==> src/rtl/fetch_2_pkg.sv <==
// Shared fetch-path types: fetch_1 request descriptor and the packet pushed to the
// instruction queue.
package fetch_2_pkg;

  typedef struct packed {
    logic        valid;
    logic [31:0] pc;
  } fetch_reg_1_t;

  typedef struct packed {
    logic [31:0] pc;
    logic [31:0] inst;
  } fetch_pkt_t;

endpackage

==> src/rtl/fetch_2_if.sv <==
// Signal bundle between fetch_1/imem/backend (master side) and fetch_2 (slave side).
interface fetch_2_if;

  logic                       branch_mispredict;
  fetch_2_pkg::fetch_reg_1_t  fetch_1_reg;
  logic [31:0]                imem_rdata;
  logic                       imem_resp;
  logic                       iq_full;
  logic                       iq_push;
  fetch_2_pkg::fetch_pkt_t    iq_pkt;
  logic                       imem_stall;

  modport slave (
    input  branch_mispredict, fetch_1_reg, imem_rdata, imem_resp, iq_full,
    output iq_push, iq_pkt, imem_stall
  );

  modport master (
    output branch_mispredict, fetch_1_reg, imem_rdata, imem_resp, iq_full,
    input  iq_push, iq_pkt, imem_stall
  );

endinterface

==> src/rtl/fetch_pkt_fifo.sv <==
// Small circular FIFO of fetch packets; DEPTH must be a power of two, at least 2.
module fetch_pkt_fifo
  import fetch_2_pkg::*;
#(
  parameter int unsigned DEPTH = 2
) (
  input  logic                     clk,
  input  logic                     rst,
  input  logic                     push,
  input  fetch_pkt_t               pkt_in,
  input  logic                     pop,
  input  logic                     flush,
  output fetch_pkt_t               pkt_out,
  output logic [$clog2(DEPTH):0]   count
);

  localparam int unsigned PW = $clog2(DEPTH);
  localparam int unsigned CW = PW + 1;

  fetch_pkt_t      mem_q [DEPTH];
  logic [PW-1:0]   head_q, tail_q;
  logic [CW-1:0]   count_q;

  always_ff @(posedge clk) begin
    if (rst || flush) begin
      head_q  <= '0;
      tail_q  <= '0;
      count_q <= '0;
    end else begin
      // Pointers wrap naturally because DEPTH is a power of two.
      if (push) tail_q <= tail_q + 1'b1;
      if (pop)  head_q <= head_q + 1'b1;
      count_q <= count_q + CW'(push) - CW'(pop);
    end
  end

  always_ff @(posedge clk) begin
    if (!rst && !flush && push) mem_q[tail_q] <= pkt_in;
  end

  assign pkt_out = mem_q[head_q];
  assign count   = count_q;

  a_no_overflow: assert property (@(posedge clk) disable iff (rst) count_q <= CW'(DEPTH));
  a_no_push_full: assert property (@(posedge clk) disable iff (rst || flush)
                                   !(push && !pop && count_q == CW'(DEPTH)));

endmodule

==> src/rtl/fetch_2.sv <==
// Second fetch stage: pairs imem responses with their PC, bypasses or buffers them into
// the instruction queue, stalls fetch_1 and drops wrong-path responses.
module fetch_2
  import fetch_2_pkg::*;
#(
  parameter int unsigned DEPTH = 2
) (
  input  logic     clk,
  input  logic     rst,
  fetch_2_if.slave bus
);

  localparam int unsigned CW = $clog2(DEPTH) + 1;

  logic [CW-1:0] count;
  fetch_pkt_t    new_pkt, fifo_out;
  logic          accept, bypass, pop, fifo_push;
  logic          waiting, afull, stall;
  logic          stale_q, stale_d, consumed_q, consumed_d;

  assign accept = bus.imem_resp & bus.fetch_1_reg.valid & ~stale_q & ~consumed_q &
                  ~bus.branch_mispredict;
  assign new_pkt = '{pc: bus.fetch_1_reg.pc, inst: bus.imem_rdata};

  assign bypass    = (count == '0) & ~bus.iq_full & accept;
  assign pop       = (count != '0) & ~bus.iq_full & ~bus.branch_mispredict;
  assign fifo_push = accept & ~bypass;

  // afull leaves one slot free for the response that may still be in flight.
  assign waiting = bus.fetch_1_reg.valid & ~consumed_q & ~bus.imem_resp;
  assign afull   = (count >= CW'(DEPTH - 1));
  assign stall   = waiting | afull | stale_q;

  assign bus.iq_push    = bypass | pop;
  assign bus.iq_pkt     = bypass ? new_pkt : (pop ? fifo_out : '0);
  assign bus.imem_stall = stall;

  always_comb begin
    stale_d    = stale_q;
    consumed_d = consumed_q;
    if (bus.branch_mispredict) begin
      // A single stale bit: at most one wrong-path response is ever outstanding.
      stale_d    = (stale_q & ~bus.imem_resp) | waiting;
      consumed_d = 1'b0;
    end else begin
      if (bus.imem_resp) stale_d = 1'b0;
      if (accept && stall) begin
        consumed_d = 1'b1;
      end else if (!stall) begin
        consumed_d = 1'b0;
      end
    end
  end

  always_ff @(posedge clk) begin
    if (rst) begin
      stale_q    <= 1'b0;
      consumed_q <= 1'b0;
    end else begin
      stale_q    <= stale_d;
      consumed_q <= consumed_d;
    end
  end

  fetch_pkt_fifo #(
    .DEPTH (DEPTH)
  ) u_fifo (
    .clk     (clk),
    .rst     (rst),
    .push    (fifo_push),
    .pkt_in  (new_pkt),
    .pop     (pop),
    .flush   (bus.branch_mispredict),
    .pkt_out (fifo_out),
    .count   (count)
  );

endmodule

==> src/flat_wrapper.sv <==
// flat-port wrapper written by rule: the top's interface ports become plain ports
module fetch_2_flat import fetch_2_pkg::*;
#(
  parameter int unsigned DEPTH = 2
)
  (clk, rst, bus_branch_mispredict, bus_fetch_1_reg, bus_imem_rdata, bus_imem_resp, bus_iq_full, bus_iq_push, bus_iq_pkt, bus_imem_stall);
  fetch_2_if bus_i ();
  input  logic clk;
  input  logic rst;
  input wire logic [$bits(bus_i.branch_mispredict)-1:0] bus_branch_mispredict;
  input wire logic [$bits(bus_i.fetch_1_reg)-1:0] bus_fetch_1_reg;
  input wire logic [$bits(bus_i.imem_rdata)-1:0] bus_imem_rdata;
  input wire logic [$bits(bus_i.imem_resp)-1:0] bus_imem_resp;
  input wire logic [$bits(bus_i.iq_full)-1:0] bus_iq_full;
  output wire logic [$bits(bus_i.iq_push)-1:0] bus_iq_push;
  output wire logic [$bits(bus_i.iq_pkt)-1:0] bus_iq_pkt;
  output wire logic [$bits(bus_i.imem_stall)-1:0] bus_imem_stall;
  assign bus_i.branch_mispredict = bus_branch_mispredict;
  assign bus_i.fetch_1_reg = bus_fetch_1_reg;
  assign bus_i.imem_rdata = bus_imem_rdata;
  assign bus_i.imem_resp = bus_imem_resp;
  assign bus_i.iq_full = bus_iq_full;
  assign bus_iq_push = bus_i.iq_push;
  assign bus_iq_pkt = bus_i.iq_pkt;
  assign bus_imem_stall = bus_i.imem_stall;
  fetch_2 #(.DEPTH(DEPTH)) u_core (.clk(clk), .rst(rst), .bus(bus_i));
endmodule
==> config.mk <==
export PLATFORM = ihp-sg13g2
export DESIGN_NAME = fetch_2_flat
export DESIGN_NICKNAME = d
export VERILOG_FILES = /design/src/rtl/fetch_2_pkg.sv /design/src/rtl/fetch_2_if.sv /design/src/rtl/fetch_pkt_fifo.sv /design/src/rtl/fetch_2.sv /design/src/flat_wrapper.sv
export SDC_FILE = /design/constraint.sdc
export NUM_CORES = 1
export LEC_CHECK = 0
export BUFFER_PORTS_ARGS = -buffer_cell sg13g2_buf_2
export CORE_ASPECT_RATIO = 0.5
export CORE_MARGIN = 24
export CORE_UTILIZATION = 40
export CTS_CLUSTER_DIAMETER = 30
export DETAILED_ROUTE_END_ITERATION = 8
export PLACE_DENSITY = 0.57
export SLEW_MARGIN = 20
export SYNTH_ARGS = -nofsm -noshare
export SYNTH_HDL_FRONTEND = slang
export SYNTH_SLANG_ARGS = --single-unit
==> constraint.sdc <==
create_clock -name clk -period 1.7 [get_ports clk]
set_clock_uncertainty 0.2 [all_clocks]
set_input_delay 0.255 -clock clk [delete_from_list [all_inputs] [get_ports clk]]
set_output_delay 0.255 -clock clk [all_outputs]
set_load 0.02 [all_outputs]
### After elaboration in Yosys (flattened, before gate mapping)

Memories as Yosys holds them, arrays and structs flattened. A register that Yosys moved wholly into a read port is not among the register bits.
Index checks and enable logic that the tools add are counted.

| storage, ports and cells | value |
|---|---|
| register bits | 6 |
| bits of input ports | 70 |
| output and inout port bits | 66 |
| memories | 1 |
| word-level logic and storage cells | 54 |
| bits in writable memories | 128 |

| operators by class | value |
|---|---|
| bitwise gates (word level) | 22 |
| add/sub/neg operators | 4 |
| $lt $le $gt $ge | 1 |
| reduce and logical (&&, ||, !) cells | 10 |
| equality and inequality tests | 1 |
| muxes and demuxes | 10 |

Memories:

| memory | depth | bits a word | rd ports | clocked after memory_dff | wr ports | RTL line | text |
|---|---|---|---|---|---|---|---|
| u_core.u_fifo.mem_q | 2 | 64 | 1 | 1 | 1 | fetch_pkt_fifo.sv:20 | `fetch_pkt_t mem_q [DEPTH];` |

Operators with widths:

| operator | count |
|---|---|
| 64-bit 2-to-1 mux | 2 |
| 1-bit bitwise AND | 12 |
| 1-bit 2-to-1 mux | 8 |
| 1-bit NOT | 6 |
| 1-bit OR | 4 |
| 2-bit nonzero test | 2 |
| 1-bit logical AND | 3 |
| 1-bit adder, second input constant | 2 |
| 2-bit by 1-bit adder with 2-bit output | 1 |
| 2-bit by 1-bit greater-or-equal comparator with 1-bit output, second input constant | 1 |
| 1-bit zero test | 2 |
| 2-bit zero test | 1 |
| 2-bit != test, second input constant | 1 |
| 2-bit OR reduction | 1 |
| 2-bit by 1-bit subtractor with 2-bit output | 1 |
| 1-bit logical OR | 1 |

### Logic depth before layout (Yosys ltp)

Gate-level depths: netlist (run 1).

| depth | value |
|---|---|
| depth in word-level cells | 10 |
| depth in mapped cells | 7 |
| depth with buffers taken out | 4 |

### By module

Synthesis (run 1) repeated with hierarchy kept, for this count alone.

| unflattened totals | value |
|---|---|
| cell total of the unflattened synthesis | 602 |
| area total of the unflattened synthesis | 12878.6 µm² |

Modules (own cells, without submodules):

| module | cells an instance | times used | area an instance (µm²) |
|---|---|---|---|
| fetch_pkt_fifo | 365 | 1 | 10871.9 |
| fetch_2 | 237 | 1 | 2006.7 |

### Worst setup path after synthesis (run 1)

Ideal clock, no wire load.

| timing | value |
|---|---|
| path type | input -> output |
| start point | in bus_iq_full |
| end point | out bus_iq_pkt[14] |
| buffers on the path | 3 |
| data arrival time | 1004 ps |
| stages on the path | 7 |
| required time | 1245 ps |
| path slack | 241 ps |
| path through | buf_4 -> or3_1 -> nor4_2 -> buf_4 -> buf_8 -> a22oi_1 -> inv_1 |

| on the way | value |
|---|---|
| cells in the longest elaborated chain, start to end | 5 |
| elaborated cells on any way between the ends | 7 |
| classes of those cells | 2 x mux; 5 x bitwise |

RTL lines:

| what | RTL line | text |
|---|---|---|
| start: declaration | flat_wrapper.sv:14 | `input wire logic [$bits(bus_i.iq_full)-1:0] bus_iq_full;` |
| 1-bit NOT * | fetch_2.sv:25, fetch_2.sv:26 |  |
| 1-bit bitwise AND (2 in series) | fetch_2.sv:26 | `assign pop = (count != '0) & ~bus.iq_full & ~bus.branch_mispredict;` |
| 64-bit 2-to-1 mux | fetch_2.sv:35 | `assign bus.iq_pkt = bypass ? new_pkt : (pop ? fifo_out : '0);` |
| 64-bit 2-to-1 mux * | fetch_2.sv:35 |  |
| end: declaration | flat_wrapper.sv:16 | `output wire logic [$bits(bus_i.iq_pkt)-1:0] bus_iq_pkt;` |

Every way passes the cells marked *; elsewhere a longest branch is shown, timed or not.

### Worst setup path in the final report (run 1)

| timing | value |
|---|---|
| start point | reg u_core.consumed_q |
| end point | out bus_iq_pkt[47] |

| on the way | value |
|---|---|
| cells in the longest elaborated chain, start to end | 5 |

RTL lines:

| what | RTL line | text |
|---|---|---|
| start: declaration | fetch_2.sv:19 | `logic stale_q, stale_d, consumed_q, consumed_d;` |
| start signal: assignment | fetch_2.sv:61 | `consumed_q <= consumed_d;` |
| 1-bit NOT | fetch_2.sv:21 | `assign accept = bus.imem_resp & bus.fetch_1_reg.valid & ~stale_q & ~consumed_q &` |
| 1-bit bitwise AND (2 in series) | fetch_2.sv:21 |  |
| 1-bit bitwise AND | fetch_2.sv:25 | `assign bypass = (count == '0) & ~bus.iq_full & accept;` |
| 64-bit 2-to-1 mux | fetch_2.sv:35 |  |

Every way passes these cells.

==> impl_metrics.yaml, run 1 <==
finish:
  drive_above_1_share_pct: 25.4
  n_antenna_cell: 0
  stdcell_count: 982
  area_growth_pct: 47.4
  fillerInstances: 1460
  utilization_pct: 60.9
  nNetsFinal: 1047
sta:
  setup_viol: 65
  worst_slew_pin_slew_ns: 0.189
  post-route-period-util_pct: 107
  setup_slack_ns: -0.122
  final-hold-violation-count: 0
  slew_headroom_pct: 92.5
  max_freq_mhz: 549
  slew_violations: 0
  min_period_ns: 1.82
  rsz0062_at_grt: "true"
  drv_fanout: 1
clocking:
  cts_tree: "built"
  cts_sinks: 135
  cts_buffer_depth: 3
  clk_pin_slew_ns: 0.03
  insertion_delay_ns: 0.37
  cts-buffers-inserted: 49
  cts-root-buf: "buf_8"
  htreeDepth: 5
routing:
  routed_wirelength_um: 25100
  first_pass_iters: 4
  vias_per_cell: 5.08
  routedWlPerCell_um: 25.6
  ant_nets: 0
  drc_errors: 0
  initialDrtViolationCount: 166
  num_vias: 4993
pwr:
  ir_worst_vdd_v: 0.0125
  leakagePower_nw: 927
  powerDensity_nw_per_um2: 537
placement:
  dp_hpwl_um: 18300
  io_buffers: 135
  dp_cells: 841
  place_congestion: 0.498
floorplan:
  die-area_sq_um: 51500
  die_w_um: 298
  tap_cells: 0
  core-area_sq_um: 30200
  die_h_um: 173
  row_count: 32
  start_util_pct: 41.3
  io_pins: 136
worst_setup_path:
  crit_type: "reg2out"
  path_max_fanout: 8
  startpoint: "u_core.consumed_q"
  reg2reg_depth: 16
  r2r_start: "u_core.consumed_q"
  crit_required_ns: 1.24
  reg2reg_to: "u_core.consumed_q"
  cp.arrival_ns: 1.37
  endpoint: "bus_iq_pkt[47]"
  cp-end-kind: "primary output"
  r2r_slack_ns: 0.14
  cp-start-kind: "register"
status:
  status: "finished, violations left"
  violations: "max-fanout violations, negative setup slack"
grt:
  antenna_found_initial: 0
  grt_max_degree: 17
  track_usage_pct: 6.27
  grt_pass1_vias: 5464
  overflow: 0
  grt_pass1_wl_um: 38000
synthesis:
  syn_inst: 535
  yosysSeqAreaShare_pct: 53.0
  yosys_warnings: 1
  synthesis.area_sq_um: 12500
  ys_ff_latch: 135
  synthDistinctLibCells: 29
  avgSynthCellArea_sq_um: 23.3
job:
  maxCapViolCount: 0
worst_hold_path:
  hold_class: "in2reg"
## metal layers
metal   global-route usage, %  vias up  wire (um)
Metal5                      0        -          0
Metal4                      0        0         78
Metal1                      -     2753          -
Metal2                   16.5     2216      15200
Metal3                   9.35       24       9820
## layout make-up
class	count	area [sq um]	area share (%)
flip-flops and latches	135	6620	35.9
multi-input cells	293	4590	24.9
repair buffers	297	4310	23.4
clock buffers	49	1500	8.17
tie cells	135	980	5.32
inverters	66	367	1.99
clock inverters	7	38.1	0.207
## how the worst min path moves through the flow
stage | start | endpoint | slack [ns] | depth (start not counted)
2_1_floorplan | u_core.consumed_q | u_core.consumed_q | 0.06 | 2
3_3_place_gp | u_core.consumed_q | u_core.consumed_q | 0.08 | 2
3_5_place_dp | u_core.consumed_q | u_core.consumed_q | 0.08 | 2
4_1_cts | bus_branch_mispredict | u_core.u_fifo.tail_q | 0.03 | 3
5_1_grt | bus_fetch_1_reg[32] | u_core.consumed_q | 0.02 | 4
6_report | bus_fetch_1_reg[32] | u_core.consumed_q | 0.03 | 4
## power breakdown
part           switching [mW]  internal (mW)
Combinational           0.299          0.595
Sequential              0.138           4.89
Clock                    1.16           2.80
## Yosys cell counts
| master | n | area, sq um |
|---|---|---|
| nor3_1 | 7 | 63.5 |
| nand2b_2 | 2 | 29.0 |
| xor2_1 | 1 | 14.5 |
| and2_1 | 1 | 9.07 |
| and3_1 | 1 | 12.7 |
| buf_4 | 4 | 58.1 |
| buf_16 | 12 | 544 |
| nor2_1 | 8 | 58.1 |
| dfrbpq_1 | 135 | 6610 |
| nand3b_1 | 1 | 12.7 |
| xnor2_1 | 2 | 29.0 |
| nor3_2 | 2 | 32.7 |
| a221oi_1 | 1 | 14.5 |
| inv_1 | 66 | 359 |
| buf_8 | 8 | 189 |
| a22oi_1 | 64 | 694 |
| nor4_2 | 1 | 21.8 |
| buf_1 | 9 | 65.3 |
| mux2_2 | 4 | 79.8 |
| a21oi_1 | 2 | 18.1 |
| buf_2 | 7 | 63.5 |
| nor4_1 | 1 | 10.9 |
| nor2b_1 | 1 | 9.07 |
| nand3_1 | 1 | 9.07 |
| or2_1 | 2 | 18.1 |
| tiehi | 1 | 7.26 |
| o21ai_1 | 2 | 18.1 |
| or3_1 | 1 | 12.7 |
| mux2_1 | 188 | 3410 |
## cell usage in the layout, fill, tap and decap left out, drive strengths merged
master	count
buf	278
mux2	192
tiehi	135
dfrbpq	135
inv	73
dlygate4sd3	67
a22oi	64
nor3	9
nor2	8
nand2b	2
o21ai	2
or2	2
xnor2	2
a21oi	2
nor4	2
or3	1
nand3b	1
nand3	1
xor2	1
and2	1
a221oi	1
and3	1
nor2b	1
dlygate4sd1	1
## repair_timing
action / CTS / global route
gates resized for setup: 36 / 61
gates cloned: 0 / 0
setup buffers: 2 / 15
pin swaps: 3 / 42
hold buffers: 68 / 0
endpoints found under the hold margin: 135 / 0
endpoints found under the setup margin: 65 / 65
## stage by stage
stage / power (mW) / hold WS [ns] / setup TNS, ns / worst slack [ns] / area, sq um
after global routing: 10.2 / 0.0227 / -13.42 / -0.243 / 18400
final: 9.88 / 0.0263 / -5.37 / -0.122 / 18400
after global placement: 5.78 / 0.0780 / 0 / 0.0786 / 14500
after floorplan: 5.58 / 0.0621 / 0 / 0.241 / 13500
after detailed placement: 5.80 / 0.0841 / 0 / 0.00815 / 14600
after CTS: 9.90 / 0.0258 / -8.92 / -0.162 / 17500
## cell families after synthesis
logic type	count (synthesis)	synth area share, %
mux	192	28.0
flops	135	53.0
buf+inv	106	10.3
compound gates	69	5.97
simple gates	29	2.40
xor+xnor	3	0.349
other cells	1	0.0582
## sequential cells by signal, indices dropped and copies added, names as in the netlist, named ones only
name                  cells
u_core.stale_q            1
u_core.u_fifo.count       2
u_core.consumed_q         1
u_core.u_fifo.head_q      1
u_core.u_fifo.mem_q     128
u_core.u_fifo.tail_q      1
## critical path, cell delays in order (launching register included)
cell and delay (ns):
dfrbpq_1 0.17, nand2b_2 0.14, nor4_2 0.17, buf_8 0.13
buf_16 0.09, buf_16 0.07, a22oi_1 0.06, inv_1 0.07
buf_8 0.09
No activity file was read; power rests on OpenSTA's default activity.
==> inputs of run 2 (changes only) <==
Settings changed: CELL_PAD_IN_SITES_DETAIL_PLACEMENT set to 1, CELL_PAD_IN_SITES_GLOBAL_PLACEMENT set to 2, PLACE_DENSITY 0.57 to 0.77.
==> run 2 against run 1 <==
Net effect: critical path type unchanged; the flow still finishes with violations (max-fanout violations, negative setup slack); sequential power barely moved; final area decreased by 0.57%; combinational power rose by 0.9%; count of clock-buffer cells in the layout unchanged; cell count down 1.9%; fmax down 0.22%; wire length rose by 6.9%; die area stayed put.
==> impl_metrics.yaml, run 2 (synthesized netlist as in run 1, its figures left out) <==
status:
  status: "finished, violations left"
  violations: "max-fanout violations, negative setup slack"
sta:
  rsz0062_at_grt: "true"
  min_period_ns: 1.83
  slew_violations: 0
  holdWs_ns: 0.0257
  drv_fanout: 1
  final-hold-violation-count: 0
  slew_headroom_pct: 89.8
  setup_viol: 65
  post-route-period-util_pct: 107
  max_freq_mhz: 548
  setup_slack_ns: -0.126
  worst_slew_pin_slew_ns: 0.257
routing:
  initialDrtViolationCount: 153
  ant_nets: 0
  routed_wirelength_um: 26900
  num_vias: 4961
  vias_per_cell: 5.15
  first_pass_iters: 4
  drc_errors: 0
  routedWlPerCell_um: 27.9
finish:
  final_common_cell: "mux2_1"
  largest_reg_flops: 128
  regArea_sq_um: 6620
  fillerInstances: 1773
  largest_register: "u_core.u_fifo.mem_q"
  area_growth_pct: 46.6
  multiInputGateArea_sq_um: 4580
  n_antenna_cell: 0
  nNetsFinal: 1028
  mostFrequentLayoutCells: "mux2_1 (188), tiehi (135), dfrbpq_1 (133)"
  drive_above_1_share_pct: 26.5
  final_cell_area_sq_um: 18300
floorplan:
  start_util_pct: 41.3
  io_pins: 136
  die-area_sq_um: 51500
  row_count: 32
  die_w_um: 298
  core-area_sq_um: 30200
  die_h_um: 173
  tap_cells: 0
grt:
  track_usage_pct: 6.63
  overflow: 0
  antenna_found_initial: 0
  grt_pass1_wl_um: 40400
  grt_max_degree: 17
  grt_pass1_vias: 5663
clocking:
  cts_tree: "built"
  htreeDepth: 5
  cts_buffer_depth: 3
  cts_sinks: 135
  clk_pin_slew_ns: 0.03
  insertion_delay_ns: 0.36
  cts-root-buf: "buf_8"
  cts-buffers-inserted: 49
worst_setup_path:
  crit_required_ns: 1.24
  cp.arrival_ns: 1.37
  cp-end-kind: "primary output"
  startpoint: "u_core.u_fifo.count[0]"
  crit_type: "reg2out"
  r2r_start: "u_core.stale_q"
  cp-start-kind: "register"
  path_max_fanout: 8
placement:
  dp_hpwl_um: 19300
  place_congestion: 0.493
  placed_cell_area_sq_um: 14400
  io_buffers: 135
worst_hold_path:
  hold_path_startpoint: "rst"
  hold_class: "in2reg"
job:
  maxCapViolCount: 0
pwr:
  ir_worst_vdd_v: 0.00934
  leakagePower_nw: 843
  powerDensity_nw_per_um2: 542
  finalPower_mw: 9.92
==> run 2: changes by cell type in the layout (fill, tap and decap cells not counted), moves of 3 or more <==
cell and delta:
buf_1 -22, buf_16 +3, buf_2 +8, buf_4 -3, buf_8 -4
==> run 2: critical path, stage by stage, from the launching register on <==
cell      delay [ns]
dfrbpq_1        0.18
or3_1           0.16
nor4_2          0.14
buf_8           0.13
buf_16          0.09
buf_16          0.08
a22oi_1         0.07
inv_1           0.06
buf_8           0.08
==> run 2: layer usage <==
metal | up-vias | track usage [%] | part of all wire (%) | wire, um
Metal5 | - | 0 | 0 | 0
Metal4 | 0 | 0 | 0.48 | 128
Metal3 | 25 | 9.60 | 38 | 10200
Metal2 | 2225 | 17.8 | 62 | 16600
Metal1 | 2711 | - | - | -
==> run 2: layout make-up <==
type	count	share of cell area (%)
Timing Repair Buffer	278	23.0
Inverter	66	2.02
Clock inverter	7	0.208
Multi-Input combinational cell	293	25.0
Clock buffer	49	8.22
Tie cell	135	5.36
Sequential cell	135	36.2
==> run 2: worst paths after layout <==
path	to	slack, ns	cells after the start
min reg2reg	u_core.consumed_q	0.08	2
min	u_core.u_fifo.head_q	0.03	3
max	bus_iq_pkt[37]	-0.13	8
max reg2reg	u_core.u_fifo.mem_q[1][22]	0.11	9
==> run 2: power by group <==
part	total [mW]	switching [mW]	internal (mW)
Sequential	5.03	0.147	4.89
Clock	3.99	1.19	2.80
Combinational	0.903	0.306	0.597
==> run 2: metrics by stage <==
| step | util (%) | instances | setup WS, ns | setup TNS [ns] |
|---|---|---|---|---|
| floorplan | - | 669 | 0.241 | 0 |
| global placement | 47.8 | 835 | 0.0292 | 0 |
| detailed placement | 47.8 | 836 | -0.0614 | -0.462 |
| CTS | 57.7 | 962 | -0.155 | -8.79 |
| global route | 60.6 | 963 | -0.246 | -13.68 |
| finish | 60.6 | 963 | -0.126 | -6.52 |
==> run 2: repair_timing <==
action / CTS / global route
setup buffers: 3 / 1
endpoints found under the setup margin: 65 / 73
pin swaps: 5 / 36
endpoints found under the hold margin: 130 / 0
gates resized for setup: 39 / 74
hold buffers: 67 / 0
==> inputs of run 3 (changes only) <==
Settings changed: ABC_AREA set to 1, CORE_UTILIZATION 40 to 38, PLACE_DENSITY 0.77 to 0.78.
==> run 3 against run 2 <==
Net effect: the flow still finishes with violations (max-fanout violations, negative setup slack); clock power is essentially flat; power up 1.8%; synthesized area up 11%; combinational power up 16%; sequential power up 0.8%; via count increased by 26%; largest cell class unchanged; largest power group unchanged; highest routed layer unchanged.
==> impl_metrics.yaml, run 3 <==
worst_setup_path:
  cp.depth: 11
  crit_required_ns: 1.24
  reg2reg_to: "u_core.u_fifo.mem_q[0][57]"
  crit_type: "reg2out"
  crit_family: "buffers and inverters"
  cp.arrival_ns: 1.41
  r2r_slack_ns: 0.07
  r2r_start: "u_core.consumed_q"
  crit_chain: "inv_2, nand2_2, nor2_2, inv_2, nor2_2, nand2b_1, buf_8, buf_8, buf_1, o21ai_1, buf_2"
  startpoint: "u_core.consumed_q"
  endpoint: "bus_iq_pkt[56]"
  reg2reg_depth: 15
  cp-start-kind: "register"
  cp-end-kind: "primary output"
  slowest_delay_ns: 0.18
  path_buf_inv: 6
  path_max_fanout: 8
  cpMaxStageDelayCell: "dfrbpq_1"
clocking:
  cts_buffer_depth: 3
  cts_tree: "built"
  cts-buffers-inserted: 49
  insertion_delay_ns: 0.36
  clk_pin_slew_ns: 0.03
  htreeDepth: 5
  cts_sinks: 135
  cts-root-buf: "buf_8"
grt:
  grt_pass1_wl_um: 45900
  antenna_found_initial: 0
  grt_max_degree: 17
  overflow: 0
  grt_pass1_vias: 7085
  track_usage_pct: 6.58
finish:
  fillerInstances: 2419
  drive_above_1_share_pct: 35.3
  final_common_cell: "buf_2"
  utilization_pct: 53.5
  largest_register: "u_core.u_fifo.mem_q"
  area_growth_pct: 37.9
  largest_reg_flops: 128
  nNetsFinal: 1342
  mostFrequentLayoutCells: "buf_2 (168), tiehi (135), o21ai_1 (132), dfrbpq_1 (132), nand2b_1 (131)"
  n_antenna_cell: 0
  final_cell_area_sq_um: 19100
pwr:
  finalPower_mw: 10.1
  ir_worst_vdd_v: 0.00680
  leakagePower_nw: 1070
  powerDensity_nw_per_um2: 528
status:
  violations: "max-fanout violations, negative setup slack"
  status: "finished, violations left"
synthesis:
  yosys_warnings: 1
  yosysSeqAreaShare_pct: 47.7
  synthDominantCellAreaShare_pct: 47.7
  syn_inst: 821
  yosysMostFrequentCell: "dfrbpq_1"
  synthTopCellsByCount: "dfrbpq_1 (135), o21ai_1 (132), nand2b_1 (131)"
  synthDistinctLibCells: 20
  avgSynthCellArea_sq_um: 16.9
  synthesis.area_sq_um: 13900
  yosysTopAreaCell: "dfrbpq_1"
  ys_ff_latch: 135
  yosys-top-cells-area: "dfrbpq_1 (48%), a21oi_2 (12%), o21ai_1 (8.6%)"
  synth-main-ff-cell: "dfrbpq_1"
worst_hold_path:
  hold_class: "in2reg"
  hold_path_startpoint: "bus_iq_full"
floorplan:
  row_count: 35
  tap_cells: 0
  core-area_sq_um: 35700
  start_util_pct: 38.8
  io_pins: 136
  die-area_sq_um: 58200
  die_w_um: 318
  die_h_um: 183
sta:
  holdWs_ns: 0.0478
  setup_slack_ns: -0.169
  post-route-period-util_pct: 110
  drv_fanout: 1
  min_period_ns: 1.87
  slew_violations: 0
  max_freq_mhz: 535
  slew_headroom_pct: 93.2
  rsz0062_at_grt: "true"
  worst_slew_pin_slew_ns: 0.171
  setup_tns_ns: -8.07
  final-hold-violation-count: 0
  setup_viol: 65
placement:
  placed_cell_area_sq_um: 16100
  dp_hpwl_um: 21900
  place_congestion: 0.497
  io_buffers: 135
routing:
  routed_wirelength_um: 29200
  first_pass_iters: 4
  routedWlPerCell_um: 22.9
  initialDrtViolationCount: 231
  ant_nets: 0
  vias_per_cell: 4.90
  num_vias: 6251
  drc_errors: 0
job:
  maxCapViolCount: 0
run 3: cell count changes in the layout (fill, tap and decap cells not counted), sizes merged, moves of 9 or more:
cell | previous run | this run
a21oi | 2 | 134
buf | 260 | 301
nand2b | 2 | 131
nor2 | 8 | 137
inv | 73 | 82
a22oi | 64 | 0
mux2 | 192 | 0
o21ai | 2 | 132
nand2 | 0 | 14
run 3: through the flow:
step | instances | setup slack (ns)
after floorplan | 955 | 0.246
after global placement | 1136 | -0.00715
after detailed placement | 1139 | -0.159
after CTS | 1271 | -0.214
after global routing | 1277 | -0.301
final | 1277 | -0.169
run 3: power by group:
part	internal (mW)	switching (mW)	total, mW
clock	2.80	1.18	3.98
sequential	4.88	0.187	5.07
combinational	0.621	0.427	1.05
run 3: cell type report:
cell class                      instances  area [sq um]  area share (%)
Clock inverter                          7          38.1           0.199
Timing Repair Buffer                  322          3930            20.6
Tie cell                              135           980            5.13
Inverter                               75           415            2.17
Sequential cell                       135          6620            34.6
Clock buffer                           49          1500            7.87
Multi-Input combinational cell        554          5630            29.4
run 3: repair_timing:
item | in CTS | in global routing
hold buffers | 70 | 0
gates resized for setup | 25 | 17
endpoints found under the setup margin | 74 | 86
pin swaps | 7 | 10
hold endpoints to repair | 135 | 0
setup buffers | 6 | 6
run 3: kinds of logic (layout without fill, tap and decap cells):
family                 count (synthesis)  count (layout)  synth area share (%)
AND/OR/NAND/NOR                      288             288                  18.7
AO/OA/AOI/OAI                        266             266                  21.8
flip-flops                           135             135                  47.7
buffers and inverters                131             453                  11.7
other                                  1             135                0.0524
run 3: worst min-delay path by stage:
stage / depth (start not counted) / to / slack, ns
2_1_floorplan: 2 / u_core.stale_q / 0.06
3_3_place_gp: 2 / u_core.stale_q / 0.08
3_5_place_dp: 2 / u_core.stale_q / 0.09
4_1_cts: 5 / u_core.u_fifo.tail_q / 0.009
5_1_grt: 5 / u_core.u_fifo.tail_q / 0.04
6_report: 5 / u_core.u_fifo.tail_q / 0.05
run 3: tightest hold or removal path: cells and delay by family:
kind                   cells  cell delay (ns)
AO/OA/AOI/OAI              1             0.07
buffers and inverters      2             0.11
AND/OR/NAND/NOR            2             0.14
run 3: routing by layer:
| layer | global-route usage (%) | up-vias | wire length, um |
|---|---|---|---|
| Metal1 | - | 3536 | - |
| Metal2 | 17.5 | 2687 | 17900 |
| Metal3 | 9.68 | 28 | 11200 |
| Metal4 | 0.0443 | 0 | 141 |
| Metal5 | 0 | - | 0 |
